[src/rtl/shape_processor_modeling_pkg.sv]
// rtl/shape_processor_modeling_pkg.sv - shared ctrl SFR types, constants and prediction helpers
//
// Purpose: field layout, legality rules and shadow/request merge for the
// shape processor's control SFR.
// ctrl_sfr_reg layout: [3:0] SHAPE, [7:4] OPERATION, [31:8] reserved (read as 0).
// A field value of all-ones (KEEP_*) means "leave the current value unchanged".
package shape_processor_modeling;

    localparam logic [3:0] SHAPE_CIRCLE   = 4'h1;
    localparam logic [3:0] SHAPE_SQUARE   = 4'h2;
    localparam logic [3:0] SHAPE_TRIANGLE = 4'h3;
    localparam logic [3:0] KEEP_SHAPE     = 4'hF;

    localparam logic [3:0] OP_AREA        = 4'h1;
    localparam logic [3:0] OP_PERIMETER   = 4'h2;
    localparam logic [3:0] OP_SCALE       = 4'h3;
    localparam logic [3:0] KEEP_OPERATION = 4'hF;

    localparam logic [31:0] CTRL_SFR_RESET = {24'h0, OP_AREA, SHAPE_SQUARE};

    typedef enum logic [1:0] {
        ST_APPLIED  = 2'd0,
        ST_REJECTED = 2'd1,
        ST_MISMATCH = 2'd2
    } cmd_status_e;

    function automatic logic is_legal_shape(input logic [3:0] shape);
        return (shape == SHAPE_CIRCLE) || (shape == SHAPE_SQUARE) || (shape == SHAPE_TRIANGLE);
    endfunction

    function automatic logic is_legal_operation(input logic [3:0] op);
        return (op == OP_AREA) || (op == OP_PERIMETER) || (op == OP_SCALE);
    endfunction

    // Triangles cannot be scaled by the processor.
    function automatic logic is_legal_combination(input logic [3:0] shape, input logic [3:0] op);
        return !((shape == SHAPE_TRIANGLE) && (op == OP_SCALE));
    endfunction

    function automatic logic [3:0] resolve_shape(input logic [31:0] shadow, input logic [31:0] wdata);
        return (wdata[3:0] == KEEP_SHAPE) ? shadow[3:0] : wdata[3:0];
    endfunction

    function automatic logic [3:0] resolve_operation(input logic [31:0] shadow, input logic [31:0] wdata);
        return (wdata[7:4] == KEEP_OPERATION) ? shadow[7:4] : wdata[7:4];
    endfunction

    function automatic logic is_legal_request(input logic [31:0] shadow, input logic [31:0] wdata);
        logic [3:0] s;
        logic [3:0] o;
        s = resolve_shape(shadow, wdata);
        o = resolve_operation(shadow, wdata);
        return is_legal_shape(s) && is_legal_operation(o) && is_legal_combination(s, o);
    endfunction

    // Illegal requests are expected to leave the SFR untouched.
    function automatic logic [31:0] predict_ctrl(input logic [31:0] shadow, input logic [31:0] wdata);
        if (is_legal_request(shadow, wdata))
            return {24'h0, resolve_operation(shadow, wdata), resolve_shape(shadow, wdata)};
        else
            return shadow;
    endfunction

endpackage

[src/rtl/shape_ctrl_predictor.sv]
// rtl/shape_ctrl_predictor.sv - combinational expected-value and legality predictor
//
// Ports: i_shadow  current shadow copy of ctrl SFR
//        i_wdata   requested write value (KEEP_* allowed)
//        o_expected predicted SFR contents after the write
//        o_legal   request resolves to a legal shape/operation pair
module shape_ctrl_predictor
    import shape_processor_modeling::*;
(
    input  logic [31:0] i_shadow,
    input  logic [31:0] i_wdata,
    output logic [31:0] o_expected,
    output logic        o_legal
);

    assign o_expected = predict_ctrl(i_shadow, i_wdata);
    assign o_legal    = is_legal_request(i_shadow, i_wdata);

endmodule

[src/rtl/shape_ctrl_initiator.sv]
// rtl/shape_ctrl_initiator.sv - ctrl SFR write/readback initiator with shadow-based checking
//
// Ports: req_*   request channel (valid/ready, 32-bit ctrl value)
//        resp_*  response channel (valid/ready, status + read-back value)
//        write/write_data, read/read_data, error  processor SFR port set
//        mismatch_count  saturating count of ST_MISMATCH responses
module shape_ctrl_initiator
    import shape_processor_modeling::*;
#(
    parameter int READ_LATENCY = 1,
    parameter int CNT_W        = 8
) (
    input  logic             clk,
    input  logic             rst_n,
    input  logic             req_valid,
    output logic             req_ready,
    input  logic [31:0]      req_data,
    output logic             resp_valid,
    input  logic             resp_ready,
    output logic [1:0]       resp_status,
    output logic [31:0]      resp_read_data,
    output logic             write,
    output logic [31:0]      write_data,
    output logic             read,
    input  logic [31:0]      read_data,
    input  logic             error,
    output logic [CNT_W-1:0] mismatch_count
);

    typedef enum logic [2:0] {
        S_IDLE, S_WRITE, S_WAIT_ERR, S_READ, S_WAIT_RD, S_CHECK, S_RESP
    } state_e;

    localparam logic [1:0] LAT_M1 = (READ_LATENCY > 0) ? 2'(READ_LATENCY - 1) : 2'd0;

    state_e            r_state;
    state_e            w_next_state;
    logic [31:0]       r_req_q;
    logic [31:0]       r_shadow;
    logic [31:0]       r_rd_q;
    logic              r_err_q;
    logic [1:0]        r_cnt;
    cmd_status_e       r_resp_status;
    logic [31:0]       r_resp_read_data;
    logic [CNT_W-1:0]  r_mismatch_count;

    logic [31:0]       w_expected;
    logic              w_legal;
    logic              w_match;
    cmd_status_e       w_status;

    shape_ctrl_predictor u_predictor (
        .i_shadow   (r_shadow),
        .i_wdata    (r_req_q),
        .o_expected (w_expected),
        .o_legal    (w_legal)
    );

    assign w_match  = (r_rd_q == w_expected);
    assign w_status = (w_match && w_legal && !r_err_q)  ? ST_APPLIED  :
                      (w_match && !w_legal && r_err_q)  ? ST_REJECTED : ST_MISMATCH;

    always_ff @(posedge clk or negedge rst_n) begin
        if (!rst_n)
            r_state <= S_IDLE;
        else
            r_state <= w_next_state;
    end

    // Strobes are decoded straight from the state register so an async
    // reset removes them without waiting for a clock edge.
    always_comb begin
        w_next_state = r_state;
        req_ready    = 1'b0;
        write        = 1'b0;
        write_data   = '0;
        read         = 1'b0;
        resp_valid   = 1'b0;
        case (r_state)
            S_IDLE: begin
                req_ready = 1'b1;
                if (req_valid) w_next_state = S_WRITE;
            end
            S_WRITE: begin
                write        = 1'b1;
                write_data   = r_req_q;
                w_next_state = S_WAIT_ERR;
            end
            S_WAIT_ERR: w_next_state = S_READ;
            S_READ: begin
                read         = 1'b1;
                w_next_state = (READ_LATENCY == 0) ? S_CHECK : S_WAIT_RD;
            end
            S_WAIT_RD: begin
                if (r_cnt == 2'd0) w_next_state = S_CHECK;
            end
            S_CHECK: w_next_state = S_RESP;
            S_RESP: begin
                resp_valid = 1'b1;
                if (resp_ready) w_next_state = S_IDLE;
            end
            default: w_next_state = S_IDLE;
        endcase
    end

    always_ff @(posedge clk or negedge rst_n) begin
        if (!rst_n) begin
            r_req_q          <= '0;
            r_shadow         <= CTRL_SFR_RESET;
            r_rd_q           <= '0;
            r_err_q          <= 1'b0;
            r_cnt            <= '0;
            r_resp_status    <= ST_APPLIED;
            r_resp_read_data <= '0;
            r_mismatch_count <= '0;
        end else begin
            case (r_state)
                S_IDLE:     if (req_valid) r_req_q <= req_data;
                S_WRITE:    r_err_q <= error;
                S_WAIT_ERR: r_err_q <= r_err_q | error;
                S_READ: begin
                    if (READ_LATENCY == 0)
                        r_rd_q <= read_data;
                    else
                        r_cnt <= LAT_M1;
                end
                S_WAIT_RD: begin
                    if (r_cnt == 2'd0)
                        r_rd_q <= read_data;
                    else
                        r_cnt <= r_cnt - 2'd1;
                end
                S_CHECK: begin
                    r_resp_status    <= w_status;
                    r_resp_read_data <= r_rd_q;
                    r_shadow         <= r_rd_q;
                    if (w_status == ST_MISMATCH && r_mismatch_count != '1)
                        r_mismatch_count <= r_mismatch_count + 1'b1;
                end
                default: ;
            endcase
        end
    end

    assign resp_status    = r_resp_status;
    assign resp_read_data = r_resp_read_data;
    assign mismatch_count = r_mismatch_count;

endmodule
[config.mk]
export PLATFORM = asap7
export DESIGN_NAME = shape_ctrl_initiator
export DESIGN_NICKNAME = d
export VERILOG_FILES = /design/src/rtl/shape_processor_modeling_pkg.sv /design/src/rtl/shape_ctrl_predictor.sv /design/src/rtl/shape_ctrl_initiator.sv
export SDC_FILE = /design/constraint.sdc
export NUM_CORES = 1
export LEC_CHECK = 0
export ABC_AREA = 1
export BUFFER_PORTS_ARGS = -buffer_cell BUFx2_ASAP7_75t_R
export CORE_UTILIZATION = 36
export CORNER = TC
export DETAILED_ROUTE_END_ITERATION = 8
export GPL_ROUTABILITY_DRIVEN = 0
export PLACE_DENSITY = 0.67
export SLEW_MARGIN = 10
export SYNTH_ARGS = -nofsm -noshare
export SYNTH_HDL_FRONTEND = slang
export SYNTH_SLANG_ARGS = --single-unit
[constraint.sdc]
# times in ps, capacitances in fF
create_clock -name clk -period 510 [get_ports clk]
set_input_delay 76.5 -clock clk [delete_from_list [all_inputs] [get_ports clk]]
set_output_delay 76.5 -clock clk [all_outputs]
set_load 0.5 [all_outputs]
# Yosys cells after proc, flatten, opt, wreduce, memory -nomap -nowiden
# Index checks and enable logic that the tools add are counted.
# word_totals
regBits	144
in_bits	69
out_inout_bits	78
wordCells	74
# op_classes
addsub	2
eq_ne	21
n_mux	17
bitwise_logic	1
reduce_logical	24
# ops
op	count
2-to-1 mux 32 bit	2
== test 32 bit	1
one-hot mux 3 bit (7 select lines)	1
== test 4 x 2 -> 1 bit (second input constant)	4
== test 3 bit (second input constant)	3
2-to-1 mux 3 bit	3
adder 8 x 1 -> 8 bit (second input constant)	1
== test 4 x 1 -> 1 bit (second input constant)	2
== test 4 bit (second input constant)	2
logical AND 1 bit	8
2-to-1 mux 4 bit	2
!= test 2 bit (second input constant)	4
!= test 8 bit (second input constant)	1
AND reduction 2 bit	4
== test 3 x 2 -> 1 bit (second input constant)	2
2-to-1 mux 2 bit	3
logical OR 1 bit	4
2-to-1 mux 1 bit	4
one-hot mux 2 bit (2 select lines)	1
nonzero test 2 bit	2
== test 3 x 1 -> 1 bit (second input constant)	1
logical NOT 1 bit	3
logical NOT 3 bit	1
AND reduction 3 bit	1
other kinds (5)	5

# Logic depth before layout (Yosys ltp)
# Gate-level depths: netlist (run 1).
# logic_depth
word_depth	16
ltp_mapped	17
mapped_depth_nobuf	16

# Modules after synthesis
# Synthesis (run 1) repeated with hierarchy kept, for this count alone.
# hier_totals
hier_cells	766
area_unflattened_um2	102.672
# by_module_without_submodules
mod	instances	cells_each	area_per_inst_um2	seq_area_each_um2
shape_ctrl_initiator	1	677	93.385	43.215
shape_ctrl_predictor	1	89	9.287	0.000

# Worst setup path before layout (run 1)
# Ideal clock, no wire load.
# synth_timing
path_kind	register to register
start	register r_shadow[0]
end	register r_mismatch_count[7], in the netlist mismatch_count[7]
setup_time_ps	23.6
arrival_ps	393.6
t_required_ps	486.4
path_slack_ps	92.8
stages_incl_launch_ff	17
n_path_buf	1
synth_period_minus_slack_ps	417.2
path_cell_list	DFFASRHQNx1 > INVx3 > NOR2x1 > AOI21x1 > NOR2x1 > NOR2x1 > NAND2x2 > BUFx6f > OAI21x1 > XOR2x2 > NAND2x1 > NOR2x1 > NAND2x1 > NOR2x2 > NAND3x2 > NAND2x2 > OAI21x1
# synth_via
elab_chain_cells	15
word_cells_on_any_way	22
classes_between	eq/ne (5); mux (4); reduce/logical (13)
# synth_lines
item	line	rtl
from (decl)	shape_ctrl_initiator.sv:39	logic [31:0] r_shadow;
from (signal assigned)	shape_ctrl_initiator.sv:136	r_shadow <= r_rd_q;
2-to-1 mux 4 bit	shape_processor_modeling_pkg.sv:41	return (wdata[3:0] == KEEP_SHAPE) ? shadow[3:0] : wdata[3:0];
== test 4 x 1 -> 1 bit / == test 4 x 2 -> 1 bit (equally long branches)	shape_processor_modeling_pkg.sv:28	return (shape == SHAPE_CIRCLE) || (shape == SHAPE_SQUARE) || (shape == SHAPE_TRIANGLE);
logical OR 1 bit (2 in a row)	shape_processor_modeling_pkg.sv:28	
logical AND 1 bit (2 in a row)	shape_processor_modeling_pkg.sv:53	return is_legal_shape(s) && is_legal_operation(o) && is_legal_combination(s, o);
2-to-1 mux 32 bit	shape_processor_modeling_pkg.sv:58	if (is_legal_request(shadow, wdata))
== test 32 bit	shape_ctrl_initiator.sv:59	assign w_match = (r_rd_q == w_expected);
logical AND 1 bit (2 in a row)	shape_ctrl_initiator.sv:61	(w_match && !w_legal && r_err_q) ? ST_REJECTED : ST_MISMATCH;
2-to-1 mux 2 bit	shape_ctrl_initiator.sv:61	
2-to-1 mux 2 bit *	shape_ctrl_initiator.sv:60	assign w_status = (w_match && w_legal && !r_err_q) ? ST_APPLIED :
== test 2 bit *	shape_ctrl_initiator.sv:137	if (w_status == ST_MISMATCH && r_mismatch_count != '1)
logical AND 1 bit *	shape_ctrl_initiator.sv:137	
AND reduction 2 bit (no line) *	--	
to (signal assigned)	shape_ctrl_initiator.sv:138	r_mismatch_count <= r_mismatch_count + 1'b1;
to (decl)	shape_ctrl_initiator.sv:45	logic [CNT_W-1:0] r_mismatch_count;
# Every way passes the cells marked *; elsewhere a longest branch is shown, timed or not.
# A chain may end at the register's enable or synchronous reset.

# Final worst setup path (run 1)
# layout_timing
start	register r_req_q[3]
end	register r_mismatch_count[0], in the netlist mismatch_count[0]
# layout_via
elab_chain_cells	16
word_cells_on_any_way	23
classes_between	eq/ne (6); mux (4); reduce/logical (13)
# layout_lines
item	line	rtl
from (decl)	shape_ctrl_initiator.sv:38	logic [31:0] r_req_q;
from (signal assigned)	shape_ctrl_initiator.sv:118	S_IDLE: if (req_valid) r_req_q <= req_data;
== test 4 bit	shape_processor_modeling_pkg.sv:41	
2-to-1 mux 4 bit *	shape_processor_modeling_pkg.sv:41	
== test 4 x 1 -> 1 bit / == test 4 x 2 -> 1 bit (equally long branches)	shape_processor_modeling_pkg.sv:28	
logical OR 1 bit (2 in a row)	shape_processor_modeling_pkg.sv:28	
logical AND 1 bit (2 in a row)	shape_processor_modeling_pkg.sv:53	
2-to-1 mux 32 bit	shape_processor_modeling_pkg.sv:58	
== test 32 bit	shape_ctrl_initiator.sv:59	
logical AND 1 bit (2 in a row)	shape_ctrl_initiator.sv:61	
2-to-1 mux 2 bit	shape_ctrl_initiator.sv:61	
2-to-1 mux 2 bit *	shape_ctrl_initiator.sv:60	
== test 2 bit *	shape_ctrl_initiator.sv:137	
logical AND 1 bit *	shape_ctrl_initiator.sv:137	
AND reduction 2 bit (no line) *	--	
# Marks and branches as above.

==> metrics.yaml, run 1 <==
drt_iter0_drc: 146
fin_ws_ps: 28.7
maxCapViolCount: 0
area_growth_pct: 19.6
yosysWarningCount: 1
top_signal_layer_used: "M5"
arrival_ps: 544
dpl_worst_slack_ps: 35.3
worstSetupEndpointType: "flip-flop"
power_density_nw_per_um2: 13800
grt_pass1_wl_um: 3380
cts.sinks: 114
grt_usage_pct: 7.35
rows: 62
cts_tree: "built"
hold_viol: 0
hpwl_um: 1580
fin_crit_ps: 481
yosysUniqueCellTypes: 30
period_share_pct: 94.4
power.total_uw: 1700
clock_tree.buffer_depth: 2
worst-setup-path-type: "reg -> reg"
grt_pass1_vias: 6715
status: "completed"
p_int_uw: 973
vias: 6958
nFillCells: 1464
m2_length_um: 846
synth_area_um2: 103
pwr-share-comb_pct: 52.6
cts_root_buffer: "BUFx4"
nNetsFinal: 1043
drive_above_1_share_pct: 29.5
diodes: 0
die_h_um: 18.9
clkPwrFrac_pct: 17.3
wl_m3_um: 1020
multi_input_area_um2: 49.6
core_area_um2: 282
relSlewSlack_pct: 33.6
cts_setup_buffers: 0
synth_seq_area_share_pct: 41.9
ios: 147
routed_wl_um: 2130
wl_per_cell_um: 1.91
ir_worst_vdd_mv: 3.69
routed-wl-m4_um: 169
swShare_pct: 42.6
power.leakage_uw: 0.0833
dieWidth_um: 18.9
seq_area_um2: 43.2
min_path_type: "in -> async"
cts_made_buffers: 17
drc: 0
ys.flop_type: "DFFASRHQNx1"
start_util_pct: 36.6
cts.repair.resized: 0
cts.htree.levels: 4
slew_viol_final: 0
p_sw_uw: 723
p_seq_share_pct: 30.0
drt_first_pass_iters: 4
syn_avg_cell_area_um2: 0.136
fin_skew_ps: 7.42
setup_viol: 0
start_kind: "flip-flop"
synth_seq_cells: 114
clk_latency_ps: 85
grt-ovfl-total: 0
cts_hold_buf: 0
clkTransAtPathRegs_ps: 17
grt_max_degree: 65
crit_required_ps: 573
dieArea_um2: 358
worst_slew_pin_slew_ps: 212
hold_slack_ps: 6.24
cp_max_fo: 21
synth_cells: 757
fmax_mhz: 2080
tns_ps: 0
ant_nets: 0
vias_per_cell: 6.26
rsz0062_at_grt: "no"
io_buffers: 146
async_reset_ff_share_pct: 100
final timing paths:
kind | startpoint | endpoint | slack [ps] | cells past startpoint
setup / recovery | r_req_q[3]$_DFFE_PN0P_ | mismatch_count[0]$_DFFE_PN0P_ | 29 | 15
hold / removal | rst_n | r_rd_q[16]$_DFFE_PN0P_ | 6 | 1
setup reg to reg | r_req_q[3]$_DFFE_PN0P_ | mismatch_count[0]$_DFFE_PN0P_ | 29 | 15
hold reg to reg | mismatch_count[7]$_DFFE_PN0P_ | mismatch_count[7]$_DFFE_PN0P_ | 56 | 1
max in group asynchronous | rst_n | r_req_q[4]$_DFFE_PN0P_ | 388 | 2
min in group clk | req_data[14] | r_req_q[14]$_DFFE_PN0P_ | 12 | 2
placed cells by master (no fill, tap or decap), drive strengths merged, types with 19 or more instances in the layout:
cell       synthesis  final
AOI21             19     19
AO21              72     72
BUF               73    175
INV               97    109
OAI21             56     56
TIEHI              1    114
NOR2              94     94
AND3              40     40
NAND2             74     74
DFFASRHQN        114    114
XOR2              41     41
OA21              34     34
layer usage:
metal  track usage [%]  vias to the layer above
M7                   0                        -
M6                   0                        0
M5                2.50                        0
M4                2.65                      100
M3                14.4                      351
M2                16.5                     3817
M1                   -                     2690
cell type report:
| class | instances | area share [%] |
|---|---|---|
| multi-input combinational | 472 | 40.2 |
| sequential | 114 | 35.1 |
| timing repair buffer | 158 | 9.73 |
| tie | 114 | 4.04 |
| inverter | 97 | 3.50 |
| tap | 124 | 2.93 |
| clock buffer | 17 | 2.73 |
| clock inverter | 15 | 1.77 |
registers in the layout, summed over array words and instances, names as in the netlist:
signal	flops
resp_status	2
r_err_q	1
r_state	3
mismatch_count	8
r_shadow	32
r_req_q	32
r_rd_q	32
resp_read_data	2
r_cnt	2
metrics by stage:
step	utilization (%)	cell area [µm²]	std cells
floorplan	-	108	870
global placement	41.7	118	1079
detailed placement	41.7	118	1079
CTS	43.7	123	1111
global route	43.7	123	1111
finish	43.7	123	1111
logic make-up (layout without fill, tap and decap cells):
| family | after synthesis | in the layout | share of synthesized area (%) |
|---|---|---|---|
| AOI/OAI and AO/OA | 186 | 186 | 18.6 |
| buffers and inverters | 170 | 287 | 9.95 |
| DFF | 114 | 114 | 41.9 |
| other | 1 | 114 | 0.0424 |
| and+or+nand+nor | 245 | 245 | 23.2 |
| xor gates and xnor gates | 41 | 41 | 6.38 |
cell usage after synthesis (3+ instances only):
cell type,number,share of area [%]
NOR3x1,4,0.62
BUFx2,60,4.2
AO21x1,72,6.1
BUFx6f,6,0.85
NAND2x1,71,6.0
NOR2x1,89,7.5
NAND3x1,17,2.6
XOR2x2,41,6.4
OA21x2,34,3.4
INVx1,94,4.0
DFFASRHQNx1,114,42
OA211x2,3,0.34
AND2x2,10,0.85
NOR2x2,5,0.71
BUFx4f,3,0.34
NAND2x2,3,0.42
BUFx3,4,0.34
AND3x1,40,3.4
AOI21x1,19,2.1
OAI21x1,56,6.3
power by group through the flow:
stage               combinational (µW)  clock (µW)  sequential, µW
floorplan                          803           0             491
global placement                   893           0             514
detailed placement                 898           0             515
CTS                                902         298             510
global route                       945         307             518
finish                             893         294             509
worst max-delay path: stages, from the launching register on:
cell and delay [ps]:
DFFASRHQNx1 86, NOR2x1 25, AOI21x1 34, NOR2x1 24, NOR2x1 19, NAND2x2 25
BUFx6f 36, OAI21x1 22, XOR2x2 32, NAND2x1 12, NOR2x1 14, NAND2x1 24
NOR2x2 23, NAND2x1 21, OAI21x1 13, XOR2x2 37
Note: power is estimated with default switching activity, not from simulation.
==> run 2: changes to the inputs <==
--- a/config.mk
+++ b/config.mk
@@ -5,13 +5,12 @@
 export SDC_FILE = /design/constraint.sdc
 export NUM_CORES = 1
 export LEC_CHECK = 0
-export ABC_AREA = 1
 export BUFFER_PORTS_ARGS = -buffer_cell BUFx2_ASAP7_75t_R
 export CORE_UTILIZATION = 36
 export CORNER = TC
 export DETAILED_ROUTE_END_ITERATION = 8
 export GPL_ROUTABILITY_DRIVEN = 0
-export PLACE_DENSITY = 0.67
+export PLACE_DENSITY = 0.68
 export SLEW_MARGIN = 10
 export SYNTH_ARGS = -nofsm -noshare
 export SYNTH_HDL_FRONTEND = slang
==> run 2 against run 1 <==
Compared with the run above: die area shrank 6.0%; sequential power grew 20%; register-to-register slack lost 9 ps; worst hold slack gained 2.5 ps; critical endpoint is now mismatch_count[1]$_DFFE_PN0P_; largest power group unchanged.
==> metrics.yaml, run 2 <==
slew_viol_final: 0  # unchanged
regToRegSetupSlack_ps: 20  # -9 ps
cts_hold_buf: 0  # unchanged
final_util_pct: 44.1  # +0.38 points
status: "completed"
async_reset_ff_share_pct: 100  # unchanged
maxCapViolCount: 0  # unchanged
fin_crit_ps: 490  # +9.20 ps
io_buffers: 146  # unchanged
start_util_pct: 36.4  # -0.13 points
min_path_type: "in -> async"
cp_max_fo: 17  # -19%
vias: 6892  # -0.95%
grt-ovfl-total: 0  # unchanged
yosysUniqueCellTypes: 42  # +40%
synth_seq_area_share_pct: 44.9  # +3.0 points
power_density_nw_per_um2: 14100  # +2.7%
drive_above_1_share_pct: 31.4  # +1.9 points
crit_required_ps: 573  # about the same
drt_iter0_drc: 144  # -1.4%
routed-wl-m4_um: 295  # +75%
vias_per_cell: 6.61  # +5.5%
ys.flop_type: "DFFASRHQNx1"
synth_area_um2: 96.2  # -6.7%
fmax_mhz: 2040  # -1.9%
grt_usage_pct: 7.59  # +0.24 points
clkPwrFrac_pct: 18.8  # +1.5 points
cts_tree: "built"
yosysWarningCount: 1  # unchanged
cts_setup_buffers: 0  # unchanged
syn_avg_cell_area_um2: 0.140  # +2.5%
m2_length_um: 785  # -7.2%
core_area_um2: 264  # -6.3%
hold_viol: 0  # unchanged
ant_nets: 0  # unchanged
worst_slew_pin_slew_ps: 207  # -5.69 ps
synth.most_common_cell: "DFFASRHQNx1"
cts_root_buffer: "BUFx4"
worstSetupEndpointType: "flip-flop"
dieWidth_um: 18.4  # -3.0%
clock_tree.buffer_depth: 2  # unchanged
routed_wl_um: 2110  # -0.80%
drt_first_pass_iters: 4  # unchanged
synth_common_cells: "DFFASRHQNx1, NOR2x1, AO21x1"
reg_top3: "r_rd_q (32), r_req_q (32), r_shadow (32)"
cts.sinks: 114  # unchanged
power.leakage_uw: 0.0792  # -4.9%
tns_ps: 0  # unchanged
start_kind: "flip-flop"
synth_seq_cells: 114  # unchanged
synth_top_area_share_pct: 44.9  # +3.0 points
swShare_pct: 38.1  # -4.5 points
cts.repair.resized: 0  # unchanged
fin_skew_ps: 6.60  # -0.823 ps
period_share_pct: 96.2  # +1.8 points
final_cell_mix: "BUFx2, DFFASRHQNx1, TIEHIx1"
pwr-share-comb_pct: 44.1  # -8.5 points
p_seq_share_pct: 37.0  # +7.0 points
p_sw_uw: 627  # -13%
wl_m3_um: 973  # -4.5%
clk_latency_ps: 85  # about the same
grt_pass1_wl_um: 3270  # -3.2%
dieArea_um2: 337  # -6.0%
cts_made_buffers: 17  # unchanged
worst-setup-path-type: "reg -> reg"
die_h_um: 18.4  # -3.0%
ios: 147  # unchanged
wl_per_cell_um: 2.02  # +5.7%
relSlewSlack_pct: 35.4  # +1.8 points
rsz0062_at_grt: "no"
clkTransAtPathRegs_ps: 15  # -2 ps
final_common_cell: "BUFx2"
synth_area_leaders: "DFFASRHQNx1, NOR2x1, AO21x1"
synth_cells: 689  # -9.0%
grt_max_degree: 60  # -7.7%
rows: 60  # -3.2%
p_int_uw: 1020  # +4.7%
drc: 0  # unchanged
nNetsFinal: 979  # -6.1%
arrival_ps: 554  # +9 ps
diodes: 0  # unchanged
setup_viol: 0  # unchanged
grt_pass1_vias: 6338  # -5.6%
ir_worst_vdd_mv: 5.16  # +40%
hpwl_um: 1570  # -0.23%
cts.htree.levels: 4  # unchanged
yosys.area.top_type: "DFFASRHQNx1"
area_growth_pct: 21.0
==> run 2: power by group through the flow <==
stage	logic, µW	registers, µW	clock network (µW)
2_1_floorplan	661	566	0
3_3_place_gp	723	613	0
3_5_place_dp	730	613	0
4_1_cts	732	609	313
5_1_grt	769	621	323
6_report	727	609	310
==> run 2: cells by family after synthesis <==
family          count (synthesis)  share of synthesized area [%]
buf+inv                       146                           9.35
flops                         114                           44.9
xor+xnor                       22                           3.76
other cells                     1                         0.0454
simple gates                  250                           23.9
compound gates                156                           18.0
==> run 2: routing by layer <==
layer	vias to the layer above	global-route usage [%]	part of all wire, %
M5	0	2.20	2.6
M7	-	0	0
M1	2610	-	-
M6	0	0	0
M2	3788	16.8	37
M4	64	4.87	14
M3	430	13.9	46
==> run 2: worst max-delay path: stages (launching register included) <==
cell	delay [ps]
DFFASRHQNx1	86
NOR3x1	35
AO21x2	39
OR4x1	75
AO33x2	62
AO32x1	30
AND5x1	25
AND5x1	28
AND2x4	27
OR4x1	44
XNOR2x1	14
==> run 2: layout make-up <==
type                    count  area [µm²]
clock inverters             9       0.802
inverters                  72        3.16
flip-flops and latches    114        43.2
multi-input cells         428        44.0
repair buffers            163        12.4
well taps                 120        3.50
tie cells                 114        4.99
clock buffers              23        4.46
fillers                  1383         148
==> run 2: through the flow <==
stage	cell area [µm²]	total power [µW]	instances	setup slack, ps	hold WS [ps]
after floorplan	101	1230	802	60.0	49.8
after detailed placement	111	1340	1011	23.2	58.1
after global routing	116	1710	1043	4.95	5.65
after global placement	111	1340	1011	29.4	58.3
after CTS	116	1650	1043	23.9	9.85
final	116	1650	1043	19.5	8.77
==> run 2: worst paths after layout <==
| kind | from | to | depth (start not counted) |
|---|---|---|---|
| hold reg to reg | resp_read_data[1]$_DFFE_PN0P_ | resp_read_data[1]$_DFFE_PN0P_ | 1 |
| hold / removal | rst_n | r_rd_q[26]$_DFFE_PN0P_ | 1 |
| min in group clk | req_data[11] | r_req_q[11]$_DFFE_PN0P_ | 2 |
| setup / recovery | r_req_q[7]$_DFFE_PN0P_ | mismatch_count[1]$_DFFE_PN0P_ | 10 |
| max in group asynchronous | rst_n | r_req_q[22]$_DFFE_PN0P_ | 2 |
| setup reg to reg | r_req_q[7]$_DFFE_PN0P_ | mismatch_count[1]$_DFFE_PN0P_ | 10 |
